This design was run with modified .lib files in place of the original ASAP7 PDK's. Gate delays, capacitances and power were changed (see the excerpt below), so these are not the results of the original ASAP7. The PDK's .lef, .gds and wire RC files are unchanged.

**config.mk**
```make
export PLATFORM = asap7
export DESIGN_NAME = div_sequencer
export DESIGN_NICKNAME = d
export VERILOG_FILES = /design/src/rtl/div_sequencer.sv
export SDC_FILE = /design/constraint.sdc
export NUM_CORES = 1
export LEC_CHECK = 0
export ABC_AREA = 1
export BUFFER_PORTS_ARGS = -buffer_cell BUFx4_ASAP7_75t_R
export CELL_PAD_IN_SITES_DETAIL_PLACEMENT = 1
export CELL_PAD_IN_SITES_GLOBAL_PLACEMENT = 1
export CORE_MARGIN = 2
export CORE_UTILIZATION = 52
export CORNER = TC
export DETAILED_ROUTE_END_ITERATION = 16
export PLACE_DENSITY_LB_ADDON = 0.1
export SLEW_MARGIN = 20
export SYNTH_ARGS = -nofsm -noshare
export SYNTH_HDL_FRONTEND = slang
export SYNTH_SLANG_ARGS = --single-unit
export TC_NLDM_LIB_FILES = /design/modified/asap7sc7p5t_AO_RVT_TT_nldm_211120.lib /design/modified/asap7sc7p5t_INVBUF_RVT_TT_nldm_220122.lib /design/modified/asap7sc7p5t_OA_RVT_TT_nldm_211120.lib /design/modified/asap7sc7p5t_SIMPLE_RVT_TT_nldm_211120.lib /design/modified/asap7sc7p5t_SEQ_RVT_TT_nldm_220123.lib
```
**constraint.sdc**
```tcl
# times in ps, capacitances in fF
create_clock -name clk -period 1295 [get_ports clk]
set_input_delay 0 -clock clk [delete_from_list [all_inputs] [get_ports clk]]
set_output_delay 0 -clock clk [all_outputs]
set_load 10 [all_outputs]
```
**src/rtl/div_sequencer.sv**
```systemverilog
// div_sequencer: multi-cycle restoring divider for DIV/DIVU/REM/REMU.
// One quotient bit per cycle; stalls the pipeline while a division is in flight.
// Optional build macro DIV_FAST_PATH_EN: divide-by-zero and signed overflow
// bypass the iterative loop and complete one cycle after acceptance.
module div_sequencer #(
  parameter int XLEN = 32
) (
  input  logic            clk,
  input  logic            rst_n,
  input  logic            div_req_i,
  input  logic [1:0]      div_ops_i,
  input  logic [XLEN-1:0] operand_1_i,
  input  logic [XLEN-1:0] operand_2_i,
  input  logic            kill_i,
  output logic            stall_o,
  output logic            done_o,
  output logic [XLEN-1:0] result_o
);

  localparam int CNT_W = $clog2(XLEN);
  localparam logic [XLEN:0]   ONE_EXT = {{XLEN{1'b0}}, 1'b1};
  localparam logic [XLEN-1:0] INT_MIN = {1'b1, {(XLEN-1){1'b0}}};

  typedef enum logic [1:0] {IDLE, CALC, DONE} state_t;

  state_t                state;
  logic [CNT_W-1:0]      cnt;
  logic                  is_rem;
  logic                  q_neg, r_neg, dz, ovf;
  logic [XLEN-1:0]       quo, rem, dvsr, dvnd;

  logic                  accept;
  logic                  signed_op;
  logic                  dz_in, ovf_in;
  logic [XLEN:0]         rem_sh, diff;
  logic                  ge;
  logic [XLEN-1:0]       rem_nx, quo_nx, final_res;

  // Magnitude computed in XLEN+1 bits so the most negative value stays exact.
  function automatic logic [XLEN-1:0] abs_val(input logic [XLEN-1:0] v, input logic sgn);
    logic [XLEN:0] e;
    e = {sgn & v[XLEN-1], v};
    if (e[XLEN]) e = ~e + ONE_EXT;
    return e[XLEN-1:0];
  endfunction

  // Conditional two's-complement negation, again widened by one bit.
  function automatic logic [XLEN-1:0] cond_neg(input logic [XLEN-1:0] v, input logic neg);
    logic [XLEN:0] e;
    e = {1'b0, v};
    if (neg) e = ~e + ONE_EXT;
    return e[XLEN-1:0];
  endfunction

  // Architectural results for the corner cases take precedence over the loop output.
  function automatic logic [XLEN-1:0] fix_result(input logic rem_op, input logic zero_div,
                                                 input logic overflow, input logic [XLEN-1:0] q,
                                                 input logic [XLEN-1:0] r,
                                                 input logic [XLEN-1:0] dividend);
    logic [XLEN-1:0] res;
    if (zero_div)      res = rem_op ? dividend : {XLEN{1'b1}};
    else if (overflow) res = rem_op ? {XLEN{1'b0}} : INT_MIN;
    else               res = rem_op ? r : q;
    return res;
  endfunction

  assign accept    = (state == IDLE) & div_req_i & ~kill_i;
  assign stall_o   = accept | (state == CALC);
  assign signed_op = ~div_ops_i[0];
  assign dz_in     = (operand_2_i == {XLEN{1'b0}});
  assign ovf_in    = signed_op & (operand_1_i == INT_MIN) & (operand_2_i == {XLEN{1'b1}});

  // One restoring shift-subtract step plus the sign-fixed result of the final step.
  always_comb begin
    rem_sh    = {rem, quo[XLEN-1]};
    diff      = rem_sh - {1'b0, dvsr};
    ge        = ~diff[XLEN];
    rem_nx    = ge ? diff[XLEN-1:0] : rem_sh[XLEN-1:0];
    quo_nx    = {quo[XLEN-2:0], ge};
    final_res = fix_result(is_rem, dz, ovf, cond_neg(quo_nx, q_neg), cond_neg(rem_nx, r_neg), dvnd);
  end

  // Datapath registers: loaded at acceptance, shifted every CALC cycle; no reset needed.
  always_ff @(posedge clk) begin
    if (accept) begin
      is_rem <= div_ops_i[1];
      q_neg  <= signed_op & ~div_ops_i[1] & (operand_1_i[XLEN-1] ^ operand_2_i[XLEN-1]);
      r_neg  <= signed_op & div_ops_i[1] & operand_1_i[XLEN-1];
      dz     <= dz_in;
      ovf    <= ovf_in;
      dvnd   <= operand_1_i;
      quo    <= abs_val(operand_1_i, signed_op);
      dvsr   <= abs_val(operand_2_i, signed_op);
      rem    <= {XLEN{1'b0}};
    end else if (state == CALC) begin
      quo    <= quo_nx;
      rem    <= rem_nx;
    end
  end

  // Sequencing FSM with registered done pulse and result.
  always_ff @(posedge clk or negedge rst_n) begin
    if (!rst_n) begin
      state    <= IDLE;
      cnt      <= '0;
      done_o   <= 1'b0;
      result_o <= '0;
    end else if (kill_i) begin
      state    <= IDLE;
      done_o   <= 1'b0;
    end else begin
      case (state)
        IDLE: begin
          done_o <= 1'b0;
          if (div_req_i) begin
            cnt   <= CNT_W'(XLEN - 1);
`ifdef DIV_FAST_PATH_EN
            if (dz_in | ovf_in) begin
              state    <= DONE;
              done_o   <= 1'b1;
              result_o <= fix_result(div_ops_i[1], dz_in, ovf_in, '0, '0, operand_1_i);
            end else begin
              state <= CALC;
            end
`else
            state <= CALC;
`endif
          end
        end
        CALC: begin
          cnt <= cnt - CNT_W'(1);
          if (cnt == '0) begin
            state    <= DONE;
            done_o   <= 1'b1;
            result_o <= final_res;
          end
        end
        DONE: begin
          state  <= IDLE;
          done_o <= 1'b0;
        end
        default: begin
          state  <= IDLE;
          done_o <= 1'b0;
        end
      endcase
    end
  end

endmodule

```
**asap7_excerpts/config.mk**
```make
# Some lines of asap7/config.mk
# A value set with ?= is a default, which the design's own settings replace.
export DONT_USE_CELLS          = *x1p*_ASAP7* *xp*_ASAP7*
export DONT_USE_CELLS          += SDF* ICG*
export IO_PLACER_H             ?= M4
export IO_PLACER_V             ?= M5
export MIN_ROUTING_LAYER       ?= M2
export MIN_CLK_ROUTING_LAYER   ?= M4
export MAX_ROUTING_LAYER       ?= M7
```
**asap7_excerpts/tech.lef**
```lef
# Some lines of asap7/lef/asap7_tech_1x_201209.lef
LAYER M2
  TYPE ROUTING ;
  DIRECTION HORIZONTAL ;
  WIDTH 0.018 ;
  PITCH 0.045 0.036 ;
END M2
LAYER M3
  TYPE ROUTING ;
  DIRECTION VERTICAL ;
  PITCH 0.036 ;
  WIDTH 0.018 ;
END M3
LAYER M4
  TYPE ROUTING ;
  DIRECTION HORIZONTAL ;
  PITCH 0.048 ;
  WIDTH 0.024 ;
END M4
LAYER M5
  TYPE ROUTING ;
  DIRECTION VERTICAL ;
  PITCH 0.048 ;
  WIDTH 0.024 ;
END M5
LAYER M6
  TYPE ROUTING ;
  DIRECTION HORIZONTAL ;
  PITCH 0.064 ;
  WIDTH 0.032 ;
END M6
LAYER M7
  TYPE ROUTING ;
  DIRECTION VERTICAL ;
  PITCH 0.064 ;
  WIDTH 0.032 ;
  TYPE ROUTING ;
  DIRECTION VERTICAL ;
END M7
# Some lines of asap7/lef/asap7sc7p5t_28_R_1x_220121a.lef
SITE asap7sc7p5t
  CLASS CORE ;
  SIZE 0.054 BY 0.270 ;
END asap7sc7p5t
```
**asap7_excerpts/setRC.tcl**
```tcl
# Some lines of asap7/setRC.tcl
# kohm/um and fF/um, for estimates until the routed wires are extracted.
set_layer_rc -layer M2 -resistance 4.62311E-02 -capacitance 1.84542E-01
set_layer_rc -layer M3 -resistance 3.63251E-02 -capacitance 1.53955E-01
set_layer_rc -layer M4 -resistance 2.03083E-02 -capacitance 1.89434E-01
set_layer_rc -layer M5 -resistance 1.93005E-02 -capacitance 1.71593E-01
set_layer_rc -layer M6 -resistance 1.18619E-02 -capacitance 1.76146E-01
set_layer_rc -layer M7 -resistance 1.25311E-02 -capacitance 1.47030E-01
set_wire_rc -signal -resistance 3.23151E-02 -capacitance 1.73323E-01
set_wire_rc -clock -resistance 5.13971E-02 -capacitance 1.44549E-01
```
**asap7_excerpts/modified/cells.lib**
```liberty
/* Modified .lib (not the original ASAP7 values) */
/* An excerpt, not the whole library; the values are the modified ones that the flow read. It holds,
   for a selection of cell families, the type with the most instances after synthesis (run 1). Some
   cells of the worst setup path after synthesis (run 1) are included. Delay tables are given for
   some arcs of that path, cut to the rows and columns near its slews and loads. Where several
   tables fit an arc's edges, the slowest sets its delay; tables that set no delay on this path are
   left out. The other tables are samples, cut to their first index points. All files have the units
   and conditions of the first. Other cells, attributes and tables are omitted. */
/* /design/modified/asap7sc7p5t_AO_RVT_TT_nldm_211120.lib (modified) */
library (asap7sc7p5t_AO_RVT_TT_nldm_211120) {
  delay_model : table_lookup;
  capacitive_load_unit (1,ff);
  leakage_power_unit : "1pW";
  time_unit : "1ps";
  voltage_unit : "1V";
  nom_voltage : 0.7;
  lu_table_template (delay_template_7x7_x1) {
    variable_1 : input_net_transition;
    variable_2 : total_output_net_capacitance;
  }
  power_lut_template (power_template_7x7_x1) {
    variable_1 : input_transition_time;
    variable_2 : total_output_net_capacitance;
  }
  cell (AO21x1_ASAP7_75t_R) {
    area : 0.08748;
    leakage_power () {
      value : 115.266;
    }
    pin (Y) {
      direction : output;
      function : "(A1 * A2) + (B)";
      internal_power () {
        related_pin : "B";
        when : "(!A1 * !A2)";
        rise_power (power_template_7x7_x1) {
          index_1 ("5, 10, 20");
          index_2 ("0.72, 1.44, 2.88");
          values ( \
            "0.0960184, 0.0998697, 0.103023", \
            "0.0920664, 0.0957001, 0.0989691", \
            "0.0881942, 0.0912567, 0.0953819" \
          );
        }
      }
    }
    pin (A1) {
      direction : input;
      capacitance : 0.544905;
    }
    pin (A2) {
      direction : input;
      capacitance : 0.55862;
    }
    pin (B) {
      direction : input;
      capacitance : 0.559322;
    }
  }
  cell (AOI21x1_ASAP7_75t_R) {
    area : 0.11664;
    pin (Y) {
      direction : output;
      function : "(!A1 * !B) + (!A2 * !B)";
      timing () {
        related_pin : "A2";
        timing_sense : negative_unate;
        timing_type : combinational;
        cell_fall (delay_template_7x7_x1) {
          index_1 ("5, 10, 20");
          index_2 ("0.72, 1.44");
          values ( \
            "5.78014, 7.33469", \
            "6.67817, 8.24301", \
            "8.11403, 9.88744" \
          );
        }
      }
    }
    pin (A1) {
      direction : input;
      capacitance : 1.09027;
    }
    pin (A2) {
      direction : input;
      capacitance : 0.944023;
    }
    pin (B) {
      direction : input;
      capacitance : 1.11168;
    }
  }
}
/* /design/modified/asap7sc7p5t_INVBUF_RVT_TT_nldm_220122.lib (modified) */
library (asap7sc7p5t_INVBUF_RVT_TT_nldm_211120) {
  lu_table_template (delay_template_7x7_x1) {
    variable_1 : input_net_transition;
    variable_2 : total_output_net_capacitance;
  }
  cell (BUFx2_ASAP7_75t_R) {
    area : 0.0729;
    leakage_power () {
      value : 181.447;
    }
    pin (Y) {
      direction : output;
      function : "A";
      timing () {
        related_pin : "A";
        timing_sense : positive_unate;
        timing_type : combinational;
        cell_rise (delay_template_7x7_x1) {
          index_1 ("5, 10, 20");
          index_2 ("1.44, 2.88");
          values ( \
            "13.8827, 16.6007", \
            "15.3399, 18.0009", \
            "17.9882, 20.6672" \
          );
        }
      }
    }
    pin (A) {
      direction : input;
      capacitance : 0.518251;
    }
  }
  cell (INVx1_ASAP7_75t_R) {
    area : 0.04374;
    leakage_power () {
      value : 53.2052;
    }
    pin (Y) {
      direction : output;
      function : "!A";
      timing () {
        related_pin : "A";
        timing_sense : negative_unate;
        timing_type : combinational;
        cell_fall (delay_template_7x7_x1) {
          index_1 ("10, 20, 40, 80");
          index_2 ("0.72, 1.44, 2.88, 5.76");
          values ( \
            "10.7211, 14.1218, 20.6232, 33.5674", \
            "14.0475, 18.5903, 25.5784, 38.4988", \
            "18.4439, 24.7734, 34.1706, 48.7181", \
            "24.1269, 32.9679, 46.1433, 65.5281" \
          );
        }
      }
    }
    pin (A) {
      direction : input;
      capacitance : 0.42775;
    }
  }
}
/* /design/modified/asap7sc7p5t_OA_RVT_TT_nldm_211120.lib (modified) */
library (asap7sc7p5t_OA_RVT_TT_nldm_211120) {
  lu_table_template (delay_template_7x7_x1) {
    variable_1 : input_net_transition;
    variable_2 : total_output_net_capacitance;
  }
  cell (OAI21x1_ASAP7_75t_R) {
    area : 0.11664;
    leakage_power () {
      value : 194.718;
    }
    pin (Y) {
      direction : output;
      function : "(!A1 * !A2) + (!B)";
      timing () {
        related_pin : "A1";
        timing_sense : negative_unate;
        timing_type : combinational;
        cell_rise (delay_template_7x7_x1) {
          index_1 ("5, 10");
          index_2 ("0.72, 1.44, 2.88");
          values ( \
            "12.3979, 15.8177, 22.6046", \
            "14.2183, 17.6724, 24.5022" \
          );
        }
      }
    }
    pin (A1) {
      direction : input;
      capacitance : 0.845424;
    }
    pin (A2) {
      direction : input;
      capacitance : 0.723898;
    }
    pin (B) {
      direction : input;
      capacitance : 0.950524;
    }
  }
}
/* /design/modified/asap7sc7p5t_SIMPLE_RVT_TT_nldm_211120.lib (modified) */
library (asap7sc7p5t_SIMPLE_RVT_TT_nldm_211120) {
  lu_table_template (delay_template_7x7_x1) {
    variable_1 : input_net_transition;
    variable_2 : total_output_net_capacitance;
  }
  power_lut_template (power_template_7x7_x1) {
    variable_1 : input_transition_time;
    variable_2 : total_output_net_capacitance;
  }
  cell (AND2x2_ASAP7_75t_R) {
    area : 0.08748;
    pin (Y) {
      direction : output;
      function : "(A * B)";
      timing () {
        related_pin : "B";
        timing_sense : positive_unate;
        timing_type : combinational;
        cell_rise (delay_template_7x7_x1) {
          index_1 ("20, 40, 80");
          index_2 ("1.44, 2.88");
          values ( \
            "22.6447, 26.0088", \
            "27.4345, 30.8808", \
            "33.7698, 37.2536" \
          );
        }
      }
    }
    pin (A) {
      direction : input;
      capacitance : 0.376994;
    }
    pin (B) {
      direction : input;
      capacitance : 0.410531;
    }
  }
  cell (AND3x1_ASAP7_75t_R) {
    area : 0.08748;
    leakage_power () {
      value : 96.7296;
    }
    pin (Y) {
      direction : output;
      function : "(A * B * C)";
    }
    pin (A) {
      direction : input;
      capacitance : 0.460009;
    }
    pin (B) {
      direction : input;
      capacitance : 0.431352;
    }
    pin (C) {
      direction : input;
      capacitance : 0.430786;
    }
  }
  cell (FAx1_ASAP7_75t_R) {
    area : 0.20412;
    pin (CON) {
      direction : output;
      function : "(!A * !B) + (!A * !CI) + (!B * !CI)";
      timing () {
        related_pin : "CI";
        timing_sense : negative_unate;
        timing_type : combinational;
        when : "(!A * B)";
        cell_rise (delay_template_7x7_x1) {
          index_1 ("20, 40");
          index_2 ("0.72, 1.44, 2.88, 5.76");
          values ( \
            "18.7031, 23.4761, 32.7221, 51.1863", \
            "23.881, 28.823, 38.0734, 56.421" \
          );
        }
      }
    }
    pin (SN) {
      direction : output;
      function : "(A * B * !CI) + (A * !B * CI) + (!A * B * CI) + (!A * !B * !CI)";
    }
    pin (A) {
      direction : input;
      capacitance : 1.90004;
    }
    pin (B) {
      direction : input;
      capacitance : 2.07658;
    }
    pin (CI) {
      direction : input;
      capacitance : 1.55424;
    }
  }
  cell (MAJx2_ASAP7_75t_R) {
    area : 0.13122;
    leakage_power () {
      value : 296.928;
    }
    pin (Y) {
      direction : output;
      function : "(A * B) + (A * C) + (B * C)";
    }
    pin (A) {
      direction : input;
      capacitance : 0.621523;
    }
    pin (B) {
      direction : input;
      capacitance : 1.17282;
    }
    pin (C) {
      direction : input;
      capacitance : 0.99737;
    }
  }
  cell (NAND2x1_ASAP7_75t_R) {
    area : 0.08748;
    leakage_power () {
      value : 159.662;
    }
    pin (Y) {
      direction : output;
      function : "(!A) + (!B)";
      timing () {
        related_pin : "A";
        timing_sense : negative_unate;
        timing_type : combinational;
        cell_fall (delay_template_7x7_x1) {
          index_1 ("10, 20, 40, 80");
          index_2 ("0.72, 1.44, 2.88, 5.76");
          values ( \
            "7.04986, 8.75248, 12.0864, 18.683", \
            "8.50936, 10.5127, 14.0702, 20.6919", \
            "10.5779, 13.0473, 17.2057, 24.5419", \
            "13.0282, 16.4103, 21.7322, 30.5434" \
          );
        }
      }
      internal_power () {
        related_pin : "B";
        rise_power (power_template_7x7_x1) {
          index_1 ("5, 10");
          index_2 ("0.72, 1.44, 2.88");
          values ( \
            "0.16675, 0.173383, 0.178755", \
            "0.16019, 0.165387, 0.171398" \
          );
        }
      }
    }
    pin (A) {
      direction : input;
      capacitance : 0.742637;
    }
    pin (B) {
      direction : input;
      capacitance : 0.742748;
    }
  }
  cell (NOR2x1_ASAP7_75t_R) {
    area : 0.08748;
    leakage_power () {
      value : 113.247;
    }
    pin (Y) {
      direction : output;
      function : "(!A * !B)";
      timing () {
        related_pin : "B";
        timing_sense : negative_unate;
        timing_type : combinational;
        cell_fall (delay_template_7x7_x1) {
          index_1 ("5, 10, 20, 40");
          index_2 ("1.44, 2.88, 5.76");
          values ( \
            "9.63588, 14.2647, 23.3545", \
            "11.1954, 15.9515, 25.0053", \
            "14.3891, 19.271, 28.42", \
            "18.9872, 25.4182, 35.302" \
          );
        }
      }
    }
    pin (A) {
      direction : input;
      capacitance : 0.931265;
    }
    pin (B) {
      direction : input;
      capacitance : 0.945977;
    }
  }
  cell (OR3x1_ASAP7_75t_R) {
    area : 0.08748;
    leakage_power () {
      value : 100.762;
    }
    pin (Y) {
      direction : output;
      function : "(A) + (B) + (C)";
      timing () {
        related_pin : "A";
        timing_sense : positive_unate;
        timing_type : combinational;
        cell_rise (delay_template_7x7_x1) {
          index_1 ("5, 10, 20");
          index_2 ("0.72, 1.44, 2.88");
          values ( \
            "13.4377, 16.5286, 22.4025", \
            "15.1302, 18.2152, 24.0984", \
            "18.034, 21.1265, 27.0161" \
          );
        }
      }
    }
    pin (A) {
      direction : input;
      capacitance : 0.414056;
    }
    pin (B) {
      direction : input;
      capacitance : 0.387143;
    }
    pin (C) {
      direction : input;
      capacitance : 0.387344;
    }
  }
  cell (TIEHIx1_ASAP7_75t_R) {
    area : 0.04374;
    leakage_power () {
      value : 0.762845;
    }
    pin (H) {
      direction : output;
      function : "1";
    }
  }
  cell (XOR2x2_ASAP7_75t_R) {
    area : 0.16038;
    leakage_power () {
      value : 394.837;
    }
    pin (Y) {
      direction : output;
      function : "(A * !B) + (!A * B)";
      timing () {
        related_pin : "A";
        timing_sense : positive_unate;
        timing_type : combinational;
        when : "!B";
        cell_rise (delay_template_7x7_x1) {
          index_1 ("5, 10, 20");
          index_2 ("1.44, 2.88");
          values ( \
            "21.2775, 24.8861", \
            "22.3918, 25.9979", \
            "24.4578, 28.0471" \
          );
        }
      }
    }
    pin (A) {
      direction : input;
      capacitance : 0.95767;
    }
    pin (B) {
      direction : input;
      capacitance : 1.01091;
    }
  }
}
/* /design/modified/asap7sc7p5t_SEQ_RVT_TT_nldm_220123.lib (modified) */
library (asap7sc7p5t_SEQ_RVT_TT_nldm_220123) {
  lu_table_template (delay_template_7x7) {
    variable_1 : input_net_transition;
    variable_2 : total_output_net_capacitance;
  }
  power_lut_template (passive_power_template_7x1) {
    variable_1 : input_transition_time;
  }
  cell (DFFHQNx1_ASAP7_75t_R) {
    area : 0.2916;
    leakage_power () {
      value : 367.579;
    }
    pin (QN) {
      direction : output;
      function : "IQN";
      timing () {
        related_pin : "CLK";
        timing_sense : non_unate;
        timing_type : rising_edge;
        cell_rise (delay_template_7x7) {
          index_1 ("5, 10");
          index_2 ("0.72, 1.44, 2.88");
          values ( \
            "40.3216, 44.5123, 51.3376", \
            "41.8057, 46.0011, 52.8279" \
          );
        }
      }
    }
    pin (CLK) {
      direction : input;
      capacitance : 0.379789;
      internal_power () {
        when : "(!D * !QN)";
        fall_power (passive_power_template_7x1) {
          index_1 ("5, 10");
          values ( \
            "0.384471, 0.382171" \
          );
        }
      }
    }
    pin (D) {
      direction : input;
      capacitance : 0.447058;
    }
    ff (IQN,IQNN) {
      clocked_on : "CLK";
      next_state : "!D";
    }
  }
}
```
The following results are with the modified .lib, not the original.
# The excerpt's cells in the synthesized netlist (run 1)
[synth_cells_by_type]
columns = ["cell_type", "n", "total_area_um2"]
rows = [
  ["NAND2x1", 318, 27.819],
  ["AO21x1", 281, 24.582],
  ["INVx1", 275, 12.028],
  ["NOR2x1", 206, 18.021],
  ["DFFHQNx1", 133, 38.783],
  ["AOI21x1", 127, 14.813],
  ["AND3x1", 98, 8.573],
  ["BUFx2", 79, 5.759],
  ["XOR2x2", 68, 10.906],
  ["OAI21x1", 50, 5.832],
  ["AND2x2", 42, 3.674],
  ["OR3x1", 19, 1.662],
  ["MAJx2", 2, 0.262],
  ["FAx1", 1, 0.204],
  ["TIEHIx1", 1, 0.044],
  ["types not in the excerpt (29)", 312, 52.124],
  ["total", 2012, 225.086],
]

# Cell delays on the worst setup path before layout (run 1)
# OpenSTA, ideal clock, no wires.
[synth_launch]
path_type = "register to register"
launch_clock_arrival_ps = 0.0
[synth_arcs]
columns = ["cell_type", "pins", "edge_in_out", "input_transition_ps", "output_load_fF", "arc_delay_ps", "t_out_ps"]
rows = [
  ["DFFHQNx1", "CLK to QN", "rise to rise", 0.0, 1.43, 43.0, 43.0],
  ["INVx1", "A to Y", "rise to fall", 21.3, 1.28, 17.9, 60.9],
  ["NAND2x1", "B to Y", "fall to rise", 19.3, 1.17, 12.2, 73.1],
  ["INVx1", "A to Y", "rise to fall", 18.1, 1.55, 18.3, 91.4],
  ["FAx1", "CI to CON", "fall to rise", 20.5, 1.46, 23.7, 115.1],
  ["NAND3x1", "C to Y", "rise to fall", 39.0, 1.31, 12.9, 128.1],
  ["AOI21x1", "A2 to Y", "fall to rise", 13.4, 2.16, 13.5, 141.6],
  ["NAND2x1", "A to Y", "rise to fall", 19.8, 0.74, 8.5, 150.1],
  ["NAND2x1", "B to Y", "fall to rise", 7.8, 2.16, 12.3, 162.4],
  ["NAND2x1", "B to Y", "rise to fall", 20.6, 1.69, 11.2, 173.6],
  ["NAND2x1", "B to Y", "fall to rise", 13.3, 2.56, 15.1, 188.8],
  ["NAND2x1", "B to Y", "rise to fall", 23.7, 2.95, 15.2, 203.9],
  ["(+3 left out)", "-", "-", "-", "-", "-", "-"],
  ["NAND2x1", "B to Y", "fall to rise", 10.9, 2.28, 13.5, 281.9],
  ["NAND2x1", "A to Y", "rise to fall", 25.8, 2.47, 13.9, 295.8],
  ["NAND2x1", "B to Y", "fall to rise", 16.9, 2.27, 15.2, 311.0],
  ["INVx1", "A to Y", "rise to fall", 21.9, 0.72, 14.4, 325.5],
  ["NAND2x1", "A to Y", "fall to rise", 14.9, 0.95, 11.9, 337.3],
  ["NOR2x1", "B to Y", "rise to fall", 13.1, 1.72, 13.1, 350.5],
  ["NAND3x1", "C to Y", "fall to rise", 17.2, 1.90, 18.8, 369.3],
  ["AND2x2", "B to Y", "rise to rise", 24.1, 0.94, 22.5, 391.8],
  ["AOI21x1", "A2 to Y", "rise to fall", 9.5, 0.74, 6.6, 398.4],
  ["NAND2x1", "B to Y", "fall to rise", 11.0, 0.74, 8.4, 406.9],
  ["NAND2x1", "B to Y", "rise to fall", 10.8, 1.03, 7.4, 414.3],
  ["AOI22x1", "A1 to Y", "fall to rise", 8.6, 0.45, 8.9, 423.1],
]
[synth_capture]
arrival_time_ps = 423.1
required_ps = 1272.3
path_slack_ps = 849.2

The following results are with the modified .lib, not the original.
==> summary.md, run 1 <==
| Metric | Value |
|---|---|
| Post-synth cell types | `44` |
| Share of layout cells above drive strength 1 | `25.6%` |
| Setup crit start kind | `flop` |
| Yosys top cell area share | `17.2%` |
| Cell mode on critical path | `NAND2x1` |
| Synthesized area per cell | `0.112 um^2` |
| Skew-Pair Late Insertion Delay | `74 ps` |
| Average wire per cell in the routed design | `2.95 um` |
| CP max FO | `38` |
| Clock sinks | `173` |
| IO buf count | `103` |
| Total iterations of the first detailed-routing run | `4` |
| Setup crit end kind | `flop` |
| Setup crit end | `result_o[27]$_DFFE_PN0P_` |
| CTS tree | `built` |
| Inst Count DP | `2231` |
| Adder-cell share of the synthesized area | `0.207%` |
| Critical path origin | `dvsr[0]$_DFFE_PP_` |
| DRC Markers | `0` |
| Asr flop ratio synth | `23.1%` |
| Worst-margin pin slew | `245 ps` |
| Clock power share | `11.3%` |
| Yosys warns | `1` |
| Hold Vio Cnt, Final | `0` |
| Post-CTS sizing | `0` |
| Worst EP required | `1350 ps` |
| Num CTS Buffers | `17` |
| Largest net degree at the start of global routing | `69` |
| Crit Path Class | `reg -> reg` |
| Pwr Density | `4530 nW/um^2` |
| Finished Core Util | `61.1%` |
| VDD IR max | `2.68 mV` |
| Via density | `8.00` |
| Worst R2R End | `result_o[27]$_DFFE_PN0P_` |
| Final hold slack | `6.84 ps` |
| GPL Wtd Cong | `0.586` |
| Slew Limit Fails | `0` |
| Sequential area share after synthesis | `24.0%` |
| Cell taking the most area after synthesis | `DFFHQNx1` |
| Core ar. | `426 um^2` |
| Die Height | `24.8 um` |
| All-Layer GR Usage | `13.5%` |
| Commonest cells in the netlist | `318 x NAND2x1, 281 x AO21x1, 275 x INVx1` |
| Setup bufs post-CTS | `0` |
| Global-route wire length before repair | `10500 um` |
| Final setup fails | `0` |
| Crit path cell chain | `INVx1, NAND2x1, INVx1, FAx1, NAND3x1, AOI21x1, NAND2x1, NAND2x1, NAND2x1, AOI21x1, OAI21x1, NAND2x2, NAND2x1, NAND2x1, NAND2x1, INVx1, NAND3x1, NOR2x1, AOI21x1, INVx1, NAND2x1, NAND2x1, AO21x1, AOI21x1` |
| Sw power | `0.644 mW` |
| Sequential Power Share | `16.6%` |
| Internal power | `0.533 mW` |
| Crit path arrival time | `636 ps` |
| Leakage power | `273 nW` |
| Max-Cap Viols | `0` |
| Die width | `24.8 um` |
| Final cell count without fillers | `2513` |
| Largest family of logic cells by synthesized area | `simple AND/OR/NAND/NOR gates` |
| Synthesized area | `225 um^2` |
| Minimum clock period | `581 ps` |
| ANT cells | `0` |
| Simple-gate area share of the yosys netlist | `33.6%` |
| Post-synthesis xor/xnor area fraction | `7.14%` |
| Core Rows | `76` |
| Reg2Reg Launch Point | `dvsr[0]$_DFFE_PP_` |
| Status | `completed` |
| Tcrit/Tclk final | `44.9%` |
| R2R depth | `24` |
| Slew HR | `23.3%` |
| Slowest library cell on the worst path | `NAND2x2` |
| Fin nets | `2419` |
| Max clock buf depth | `2` |
| R2R Setup Slk | `714 ps` |
| Hold buffers post-CTS | `248` |
| I/O pin count | `104` |
| Clock transition at path regs | `14 ps` |
| Clock Root Buffer | `BUFx4` |
| Most frequent cell after synthesis | `NAND2x1` |
| Post-route ant nets | `0` |
| Gate power share | `72.1%` |
| Area delta synth->final | `15.5%` |
| Grt ovf | `0` |
| #FFs+latches synth | `173` |
| Net Sw Frac | `54.7%` |
| Max Clk Rate | `1720 MHz` |
| RSZ-0062 raised after global routing | `false` |
| Post-Synthesis Cells | `2012` |
| Clk_skew | `6.60 ps` |
| Die Area | `615 um^2` |
| Compound-Gate Fraction of Synth Area | `26.6%` |
| Post-DP HPWL | `4960 um` |
| Via count | `20104` |
| Initial core utilization | `52.9%` |
| Starting DRT DRC Count | `472` |
| Setup TNS | `0 ps` |
| CP peak stage delay | `73 ps` |
| DRT Wirelength | `7400 um` |
| Hold_sp | `operand_1_i[23]` |
| Ys flop type | `DFFHQNx1` |
| Worst min path class | `in -> reg` |
| CTS H-tree lvls | `4` |
| Vias in the first global route | `18083` |
| Top cells by area, synth | `DFFHQNx1 17%, NAND2x1 12%, AO21x1 11%` |
[cell type report]
type | count | area (um^2)
Fill cell | 3430 | 165
Sequential cell | 173 | 53.9
Multi-Input combinational cell | 1472 | 152
Inverter | 281 | 12.5
Tie cell | 40 | 1.75
Tap cell | 152 | 4.43
Clock inverter | 12 | 1.92
Timing Repair Buffer | 363 | 29.6
Clock buffer | 20 | 3.83
[power groups by stage]
stage	registers [mW]	logic (mW)	clock network (mW)
floorplan	0.179	0.721	0
global placement	0.195	0.804	0
detailed placement	0.195	0.815	0
CTS	0.193	0.835	0.131
finish	0.196	0.850	0.133
global route	0.198	0.884	0.137
[per-stage QoR]
step	total power, mW	worst slack [ps]	cell area (um^2)
2_1_floorplan	0.900	849	227
3_3_place_gp	0.998	747	236
3_5_place_dp	1.01	737	236
4_1_cts	1.16	738	260
5_1_grt	1.22	696	260
6_report	1.18	714	260
[logic make-up (layout without fill, tap and decap cells)]
group | after synthesis | count (layout)
flip-flops | 173 | 173
adder cells (fa/ha/maj) | 3 | 3
other | 1 | 40
AND/OR/NAND/NOR | 797 | 797
XOR/XNOR | 100 | 100
buffers and inverters | 366 | 676
AO/OA/AOI/OAI | 572 | 572
[how the worst min path moves through the flow]
stage | to | slack [ps] | cells after the start
2_1_floorplan | cnt[0]$_DFFE_PN0P_ | -18 | 0
3_5_place_dp | done_o$_DFFE_PN0P_ | 16 | 1
4_1_cts | quo[30]$_DFFE_PP_ | 0.08 | 7
3_3_place_gp | result_o[13]$_DFFE_PN0P_ | 15 | 1
6_report | dvnd[23]$_DFFE_PP_ | 7 | 6
5_1_grt | dvnd[23]$_DFFE_PP_ | -0.1 | 6
[layout by cell type, fill, tap and decap left out, types with 42 or more instances in the layout]
cell	netlist	layout
INVx1	275	273
AND3x1	98	98
BUFx2	79	250
NAND2x1	318	318
AO21x1	281	281
NAND3x1	46	46
XOR2x2	68	68
AND2x2	42	42
BUFx4	0	104
AOI21x1	127	127
DFFHQNx1	133	133
OAI21x1	50	50
NOR2x1	206	206
AO32x1	47	47
[sequential cells by signal (all words and copies together), names as in the netlist, 2 cells and up]
signal,count
cnt,5
result_o,32
state,2
dvsr,32
dvnd,32
quo,32
rem,32
[routing by layer]
| layer | global-route usage [%] | wire (um) |
|---|---|---|
| M4 | 4.72 | 921 |
| M7 | 0 | 0 |
| M3 | 27.7 | 3640 |
| M5 | 1.97 | 154 |
| M6 | 0 | 4 |
| M2 | 31.2 | 2680 |
[critical path, delay by kind of cell (launching register included)]
kind,cells,cell delay (ps)
and+or+nand+nor,13,273
AOI/OAI and AO/OA,6,110
buffers and inverters,4,87
DFF,1,52
adders and majority gates,1,22
No activity file was read; power rests on OpenSTA's default activity.
==> run 2: changes to the inputs <==
--- a/config.mk
+++ b/config.mk
@@ -10,7 +10,7 @@
 export CELL_PAD_IN_SITES_DETAIL_PLACEMENT = 1
 export CELL_PAD_IN_SITES_GLOBAL_PLACEMENT = 1
 export CORE_MARGIN = 2
-export CORE_UTILIZATION = 52
+export CORE_UTILIZATION = 44
 export CORNER = TC
 export DETAILED_ROUTE_END_ITERATION = 16
 export PLACE_DENSITY_LB_ADDON = 0.1
==> constraint.sdc (replaced) <==
# times in ps, capacitances in fF
create_clock -name clk -period 495 [get_ports clk]
set_input_delay 0 -clock clk [delete_from_list [all_inputs] [get_ports clk]]
set_output_delay 0 -clock clk [all_outputs]
set_load 10 [all_outputs]
The following results are with the modified .lib, not the original.
==> run 2 against run 1 <==
Sequential power increased to 2.5 times the previous value. Clock power rose to 3.8 times the previous value. Maximum frequency rose by 22%. Combinational power grew to 2.7 times the previous value. Final cell count is 0.76% higher. Register-to-register slack worse by 700 ps. Clock skew rose by 13 ps. Wire length is 3.2% lower. Flip-flop and latch count did not move. Critical endpoint is now result_o[22]$_DFFE_PN0P_. Highest routed layer is now M5.
==> summary.md, run 2 (same netlist as run 1, synthesis figures left out) <==
| Metric | Value |
|---|---|
| Global-route wire length before repair | `10400 um (was 10500 um)` |
| Internal power | `1.59 mW (was 0.533 mW)` |
| IO buf count | `103 (unchanged)` |
| Clock Root Buffer | `BUFx8 (was BUFx4)` |
| Tcrit/Tclk final | `96.3% (was 44.9%)` |
| Initial core utilization | `44.6% (was 52.9%)` |
| DRT Wirelength | `7170 um (was 7400 um)` |
| Skew-Pair Late Insertion Delay | `77 ps (was 74 ps)` |
| Post-route ant nets | `0 (unchanged)` |
| Placed Instance Area | `240 um^2 (was 236 um^2)` |
| Largest net degree at the start of global routing | `60 (was 69)` |
| GPL Wtd Cong | `0.637 (was 0.586)` |
| Max clock buf depth | `2 (unchanged)` |
| Final cell count without fillers | `2532 (was 2513)` |
| Worst slack at placement | `7.63 ps (was 737 ps)` |
| Number of fill cells | `3816 (was 3430)` |
| Inst Count DP | `2282 (was 2231)` |
| Sequential Power Share | `15.2% (was 16.6%)` |
| Setup crit end kind | `flop (unchanged)` |
| Area of the multi-input gates | `152 um^2 (about the same)` |
| Worst EP required | `550 ps (was 1350 ps)` |
| DR WL M3 | `3410 um (was 3640 um)` |
| Clock transition at path regs | `11 ps (was 14 ps)` |
| Starting DRT DRC Count | `359 (was 472)` |
| Setup crit start kind | `flop (unchanged)` |
| Vias in the first global route | `17543 (was 18083)` |
| Hold Vio Cnt, Final | `0 (unchanged)` |
| Design area | `265 um^2 (was 260 um^2)` |
| Die Area | `708 um^2 (was 615 um^2)` |
| Via density | `7.62 (was 8.00)` |
| Max Clk Rate | `2100 MHz (was 1720 MHz)` |
| CTS H-tree lvls | `4 (unchanged)` |
| Crit Path Class | `reg -> reg (unchanged)` |
| Finished Core Util | `52.5% (was 61.1%)` |
| Sw power | `1.70 mW (was 0.644 mW)` |
| Most common cell after layout, fill and taps aside | `NAND2x1 (unchanged)` |
| Minimum clock period | `476 ps (was 581 ps)` |
| I/O pin count | `104 (unchanged)` |
| Die width | `26.6 um (was 24.8 um)` |
| ANT cells | `0 (unchanged)` |
| Via count | `19306 (was 20104)` |
| Slew HR | `46.1% (was 23.3%)` |
| Gate power share | `69.6% (was 72.1%)` |
| Post-DP HPWL | `5500 um (was 4960 um)` |
| Leakage power | `285 nW (was 273 nW)` |
| Status | `completed (unchanged)` |
| All-Layer GR Usage | `11.9% (was 13.5%)` |
| CTS tree | `built (unchanged)` |
| Pwr Density | `12400 nW/um^2 (was 4530 nW/um^2)` |
| Net Sw Frac | `51.7% (was 54.7%)` |
| Worst min path class | `in -> reg (unchanged)` |
| Clock power share | `15.2% (was 11.3%)` |
| Share of layout cells above drive strength 1 | `26.1% (was 25.6%)` |
| CP max FO | `38 (unchanged)` |
| Core ar. | `505 um^2 (was 426 um^2)` |
| DRC Markers | `0 (unchanged)` |
| Grt ovf | `0 (unchanged)` |
| Clock sinks | `173 (unchanged)` |
| Total iterations of the first detailed-routing run | `4 (unchanged)` |
| Register area | `53.9 um^2 (unchanged)` |
| Final hold slack | `0.536 ps (was 6.84 ps)` |
| Final setup fails | `0 (unchanged)` |
| Area delta synth->final | `17.7% (was 15.5%)` |
| Setup TNS | `0 ps (unchanged)` |
| Average wire per cell in the routed design | `2.83 um (was 2.95 um)` |
| RSZ-0062 raised after global routing | `false (unchanged)` |
| Fin nets | `2424 (was 2419)` |
| Max-Cap Viols | `0 (unchanged)` |
| M4 routed WL | `718 um (was 921 um)` |
| Most frequent cells in the layout | `312 x NAND2x1, 281 x AO21x1, 271 x INVx1 (was 318 x NAND2x1, 281 x AO21x1, 273 x INVx1)` |
| Die Height | `26.6 um (was 24.8 um)` |
| Worst-margin pin slew | `172 ps (was 245 ps)` |
| VDD IR max | `6.80 mV (was 2.68 mV)` |
| Crit path arrival time | `531 ps (was 636 ps)` |
| Slew Limit Fails | `0 (unchanged)` |
| Setup WS post-layout | `18.5 ps (was 714 ps)` |
| WL M2 | `2910 um (was 2680 um)` |
| Total power | `3.29 mW (was 1.18 mW)` |
| Clk_skew | `20.0 ps (was 6.60 ps)` |
| Num CTS Buffers | `17 (unchanged)` |
| Core Rows | `83 (was 76)` |
[run 2: power by group through the flow]
stage / clock network (mW) / registers [mW] / logic, mW
2_1_floorplan: 0 / 0.468 / 1.89
3_3_place_gp: 0 / 0.501 / 2.18
3_5_place_dp: 0 / 0.502 / 2.20
4_1_cts: 0.503 / 0.497 / 2.25
5_1_grt: 0.517 / 0.504 / 2.40
6_report: 0.501 / 0.499 / 2.29
[run 2: worst paths after layout]
| path | startpoint | to | slack (ps) | depth (start not counted) |
|---|---|---|---|---|
| max | dvsr[0]$_DFFE_PP_ | result_o[22]$_DFFE_PN0P_ | 19 | 26 |
| max in group asynchronous | rst_n | result_o[7]$_DFFE_PN0P_ | 444 | 6 |
| min in group asynchronous | rst_n | cnt[2]$_DFFE_PN0P_ | 8 | 6 |
| max reg2reg | dvsr[0]$_DFFE_PP_ | result_o[22]$_DFFE_PN0P_ | 19 | 26 |
| min | kill_i | state[0]$_DFFE_PN0P_ | 0.5 | 7 |
| min reg2reg | dvnd[31]$_DFFE_PP_ | dvnd[31]$_DFFE_PP_ | 47 | 1 |
[run 2: critical path: stages, from the launching register on]
cell and delay, ps:
DFFHQNx1 49, INVx2 15, NAND2x1 13, INVx2 15
FAx1 24, NAND3x1 14, AOI21x1 15, NAND2x1 9
NAND2x1 14, NAND2x1 12, NAND2x1 18, NAND2x1 17
NAND3x2 16, NAND2x2 9, BUFx10 25, NAND2x2 26
NAND2x1 17, NAND2x1 18, NOR2x1 17, INVx1 18
NOR3x1 21, AO21x1 18, NAND2x1 9, NAND2x1 9
NAND2x1 10, NAND2x1 9, AOI21x1 9
[run 2: final cells by class]
class / count / area share, %
inverters: 281 / 4.71
tie cells: 40 / 0.661
clock inverters: 9 / 0.562
well taps: 166 / 1.83
clock buffers: 23 / 2.53
multi-input cells: 1472 / 57.6
repair buffers: 368 / 11.8
flip-flops and latches: 173 / 20.4
[run 2: per-layer routing]
metal  track usage, %  vias up  part of all wire [%]
M7                  0        -                     0
M6                  0        0                     0
M5               1.91        0                   1.8
M4               3.26      106                    10
M3               23.7     1084                    48
M2               29.0    10857                    41
M1                  -     7259                     -
[run 2: timing repair]
action	in CTS	in global routing
setup buffers	0	5
endpoints found under the setup margin	0	16
hold endpoints to repair	141	13
hold buffers	198	13
resized for setup	0	8
==> run 3: changes to the inputs <==
--- a/config.mk
+++ b/config.mk
@@ -9,6 +9,7 @@
 export BUFFER_PORTS_ARGS = -buffer_cell BUFx4_ASAP7_75t_R
 export CELL_PAD_IN_SITES_DETAIL_PLACEMENT = 1
 export CELL_PAD_IN_SITES_GLOBAL_PLACEMENT = 1
+export CORE_ASPECT_RATIO = 0.8
 export CORE_MARGIN = 2
 export CORE_UTILIZATION = 44
 export CORNER = TC
The following results are with the modified .lib, not the original.
==> run 3 against run 2 <==
Combinational power up 2%. Sequential share of layout area decreased by 0.056 points. Sequential power barely moved. Utilization grew 0.23 points. Setup slack gained 3.1 ps. First-iteration DRC count decreased by 2.2%. Via count increased by 1.2%. Maximum frequency rose by 0.66%. Design area increased by 0.28%. Hold slack better by 1.7 ps. Die area increased by 0.16%. Clock power is 4.4% lower. Largest power group unchanged.
==> summary.md, run 3 (same netlist as run 1, synthesis figures left out) <==
| Metric | Value |
|---|---|
| Worst min path class | `in -> reg (unchanged)` |
| Inst Count DP | `2309 (was 2282)` |
| Share of layout cells above drive strength 1 | `26.0% (was 26.1%)` |
| Total power | `3.32 mW (was 3.29 mW)` |
| DRT Wirelength | `7240 um (was 7170 um)` |
| Hold EP | `quo[14]$_DFFE_PP_ (was state[0]$_DFFE_PN0P_)` |
| R2R Setup Slk | `22 ps (was 19 ps)` |
| Area of the multi-input gates | `152 um^2 (about the same)` |
| Worst-margin pin slew | `247 ps (was 172 ps)` |
| Crit path arrival time | `516 ps (was 531 ps)` |
| Num CTS Buffers | `17 (unchanged)` |
| Worst R2R End | `result_o[21]$_DFFE_PN0P_ (was result_o[22]$_DFFE_PN0P_)` |
| Minimum clock period | `473 ps (was 476 ps)` |
| ANT cells | `0 (unchanged)` |
| Clock Root Buffer | `BUFx8 (unchanged)` |
| Max-Cap Viols | `0 (unchanged)` |
| Pwr Density | `12500 nW/um^2 (was 12400 nW/um^2)` |
| Number of fill cells | `3756 (was 3816)` |
| Fin nets | `2423 (was 2424)` |
| Slew HR | `22.7% (was 46.1%)` |
| Max Clk Rate | `2110 MHz (was 2100 MHz)` |
| Post-route ant nets | `0 (unchanged)` |
| Final hold slack | `2.26 ps (was 0.536 ps)` |
| R2R depth | `26 (unchanged)` |
| Final cell count without fillers | `2551 (was 2532)` |
| Setup crit end kind | `flop (unchanged)` |
| Largest net degree at the start of global routing | `99 (was 60)` |
| IO buf count | `103 (unchanged)` |
| Leakage power | `284 nW (was 285 nW)` |
| Clock sinks | `173 (unchanged)` |
| DR WL M3 | `3150 um (was 3410 um)` |
| Clock transition at path regs | `11 ps (about the same)` |
| M4 routed WL | `855 um (was 718 um)` |
| Most frequent cells in the layout | `317 x NAND2x1, 281 x AO21x1, 268 x INVx1 (was 312 x NAND2x1, 281 x AO21x1, 271 x INVx1)` |
| Max clock buf depth | `2 (unchanged)` |
| Initial core utilization | `44.7% (was 44.6%)` |
| Total iterations of the first detailed-routing run | `6 (was 4)` |
| Skew-Pair Late Insertion Delay | `70 ps (was 77 ps)` |
| RSZ-0062 raised after global routing | `false (unchanged)` |
| Worst Hold Depth | `6 (was 7)` |
| Setup TNS | `0 ps (unchanged)` |
| GPL Wtd Cong | `0.608 (was 0.637)` |
| I/O pin count | `104 (unchanged)` |
| Hold Vio Cnt, Final | `0 (unchanged)` |
| Slew Limit Fails | `0 (unchanged)` |
| Setup crit start kind | `flop (unchanged)` |
| Post-DP HPWL | `5590 um (was 5500 um)` |
| Hold_sp | `operand_1_i[14] (was kill_i)` |
| Core Rows | `74 (was 83)` |
| CTS tree | `built (unchanged)` |
| DRC Markers | `0 (unchanged)` |
| Area delta synth->final | `18.0% (was 17.7%)` |
| Critical path origin | `dvsr[0]$_DFFE_PP_ (unchanged)` |
| Core ar. | `504 um^2 (was 505 um^2)` |
| Vias in the first global route | `17288 (was 17543)` |
| Die Area | `710 um^2 (was 708 um^2)` |
| Global-route wire length before repair | `10500 um (was 10400 um)` |
| Via density | `7.66 (was 7.62)` |
| Die width | `29.3 um (was 26.6 um)` |
| WL M2 | `3110 um (was 2910 um)` |
| Final setup fails | `0 (unchanged)` |
| Starting DRT DRC Count | `351 (was 359)` |
| Status | `completed (unchanged)` |
| Reg2Reg Launch Point | `dvsr[0]$_DFFE_PP_ (unchanged)` |
| Register area | `53.9 um^2 (unchanged)` |
| All-Layer GR Usage | `12.1% (was 11.9%)` |
| Via count | `19535 (was 19306)` |
| Die Height | `24.2 um (was 26.6 um)` |
| Crit Path Class | `reg -> reg (unchanged)` |
| Average wire per cell in the routed design | `2.84 um (was 2.83 um)` |
| CP max FO | `13 (was 38)` |
| Clk_skew | `13.8 ps (was 20.0 ps)` |
| Grt ovf | `0 (unchanged)` |
| CTS H-tree lvls | `4 (unchanged)` |
| Most common cell after layout, fill and taps aside | `NAND2x1 (unchanged)` |
| Tcrit/Tclk final | `95.6% (was 96.3%)` |
| VDD IR max | `5.15 mV (was 6.80 mV)` |
| Worst EP required | `538 ps (was 550 ps)` |
## run 3: cell count changes in the layout (fill, tap and decap cells not counted), sizes merged
cell     before  now
INV         287  288
BUF         391  387
CKINVDC       3    5
## run 3: cell type report
cell class	instances	share of cell area, %
multi-input combinational	1472	57.3
sequential	173	20.3
timing repair buffer	367	11.8
inverter	281	4.71
clock buffer	20	2.28
tap	186	2.04
clock inverter	12	0.867
tie	40	0.659
## run 3: through the flow
stage	setup WS, ps	instance area [um^2]	util [%]
2_1_floorplan	49.2	227	-
3_3_place_gp	21.5	241	47.8
3_5_place_dp	5.73	241	47.8
4_1_cts	3.38	264	52.4
5_1_grt	0.567	266	52.7
6_report	21.7	266	52.7
## run 3: repair_timing
item | CTS | global route
resized for setup | 1 | 6
endpoints found under the hold margin | 141 | 2
pin swaps | 0 | 5
setup endpoints to repair | 1 | 22
hold buffers | 198 | 2
setup buffers | 0 | 8
## run 3: how the worst max path moves through the flow
stage | cells after the start | slack, ps | end
after floorplan | 26 | 49 | result_o[21]$_DFFE_PN0P_
after detailed placement | 26 | 6 | result_o[27]$_DFFE_PN0P_
after CTS | 26 | 3 | result_o[27]$_DFFE_PN0P_
final | 26 | 22 | result_o[21]$_DFFE_PN0P_
after global placement | 26 | 21 | result_o[27]$_DFFE_PN0P_
after global routing | 26 | 0.6 | result_o[21]$_DFFE_PN0P_
## run 3: worst max-delay path, cell delays in order, from the launching register on
cell and delay (ps):
DFFHQNx1 48, INVx2 15, NAND2x1 13, INVx2 15, FAx1 25, NAND3x1 14, AOI21x1 14, NAND2x1 9
NAND2x1 14, NAND2x1 12, NAND2x1 19, NAND2x2 13, NAND3x1 16, NAND2x2 17, BUFx6f 21, NAND2x1 16
NAND2x1 15, NAND2x1 20, INVx1 17, NAND2x1 13, NOR2x1 14, NAND3x1 20, AND2x2 23, AOI21x1 7
NAND2x1 13, NAND2x1 8, AOI22x1 9
## run 3: report_power, final
group | switching [mW] | internal [mW] | leakage (nW) | total (mW)
logic | 1.41 | 0.928 | 211 | 2.34
clock network | 0.176 | 0.303 | 14.5 | 0.479
registers | 0.130 | 0.368 | 58.6 | 0.498
## run 3: per-layer routing
layer	vias up	track usage [%]	part of all wire (%)
M1	7256	-	-
M2	10984	30.8	43
M3	1202	21.9	43
M4	89	4.13	12
M5	4	2.05	1.8
M6	0	0	0.028
M7	-	0	0
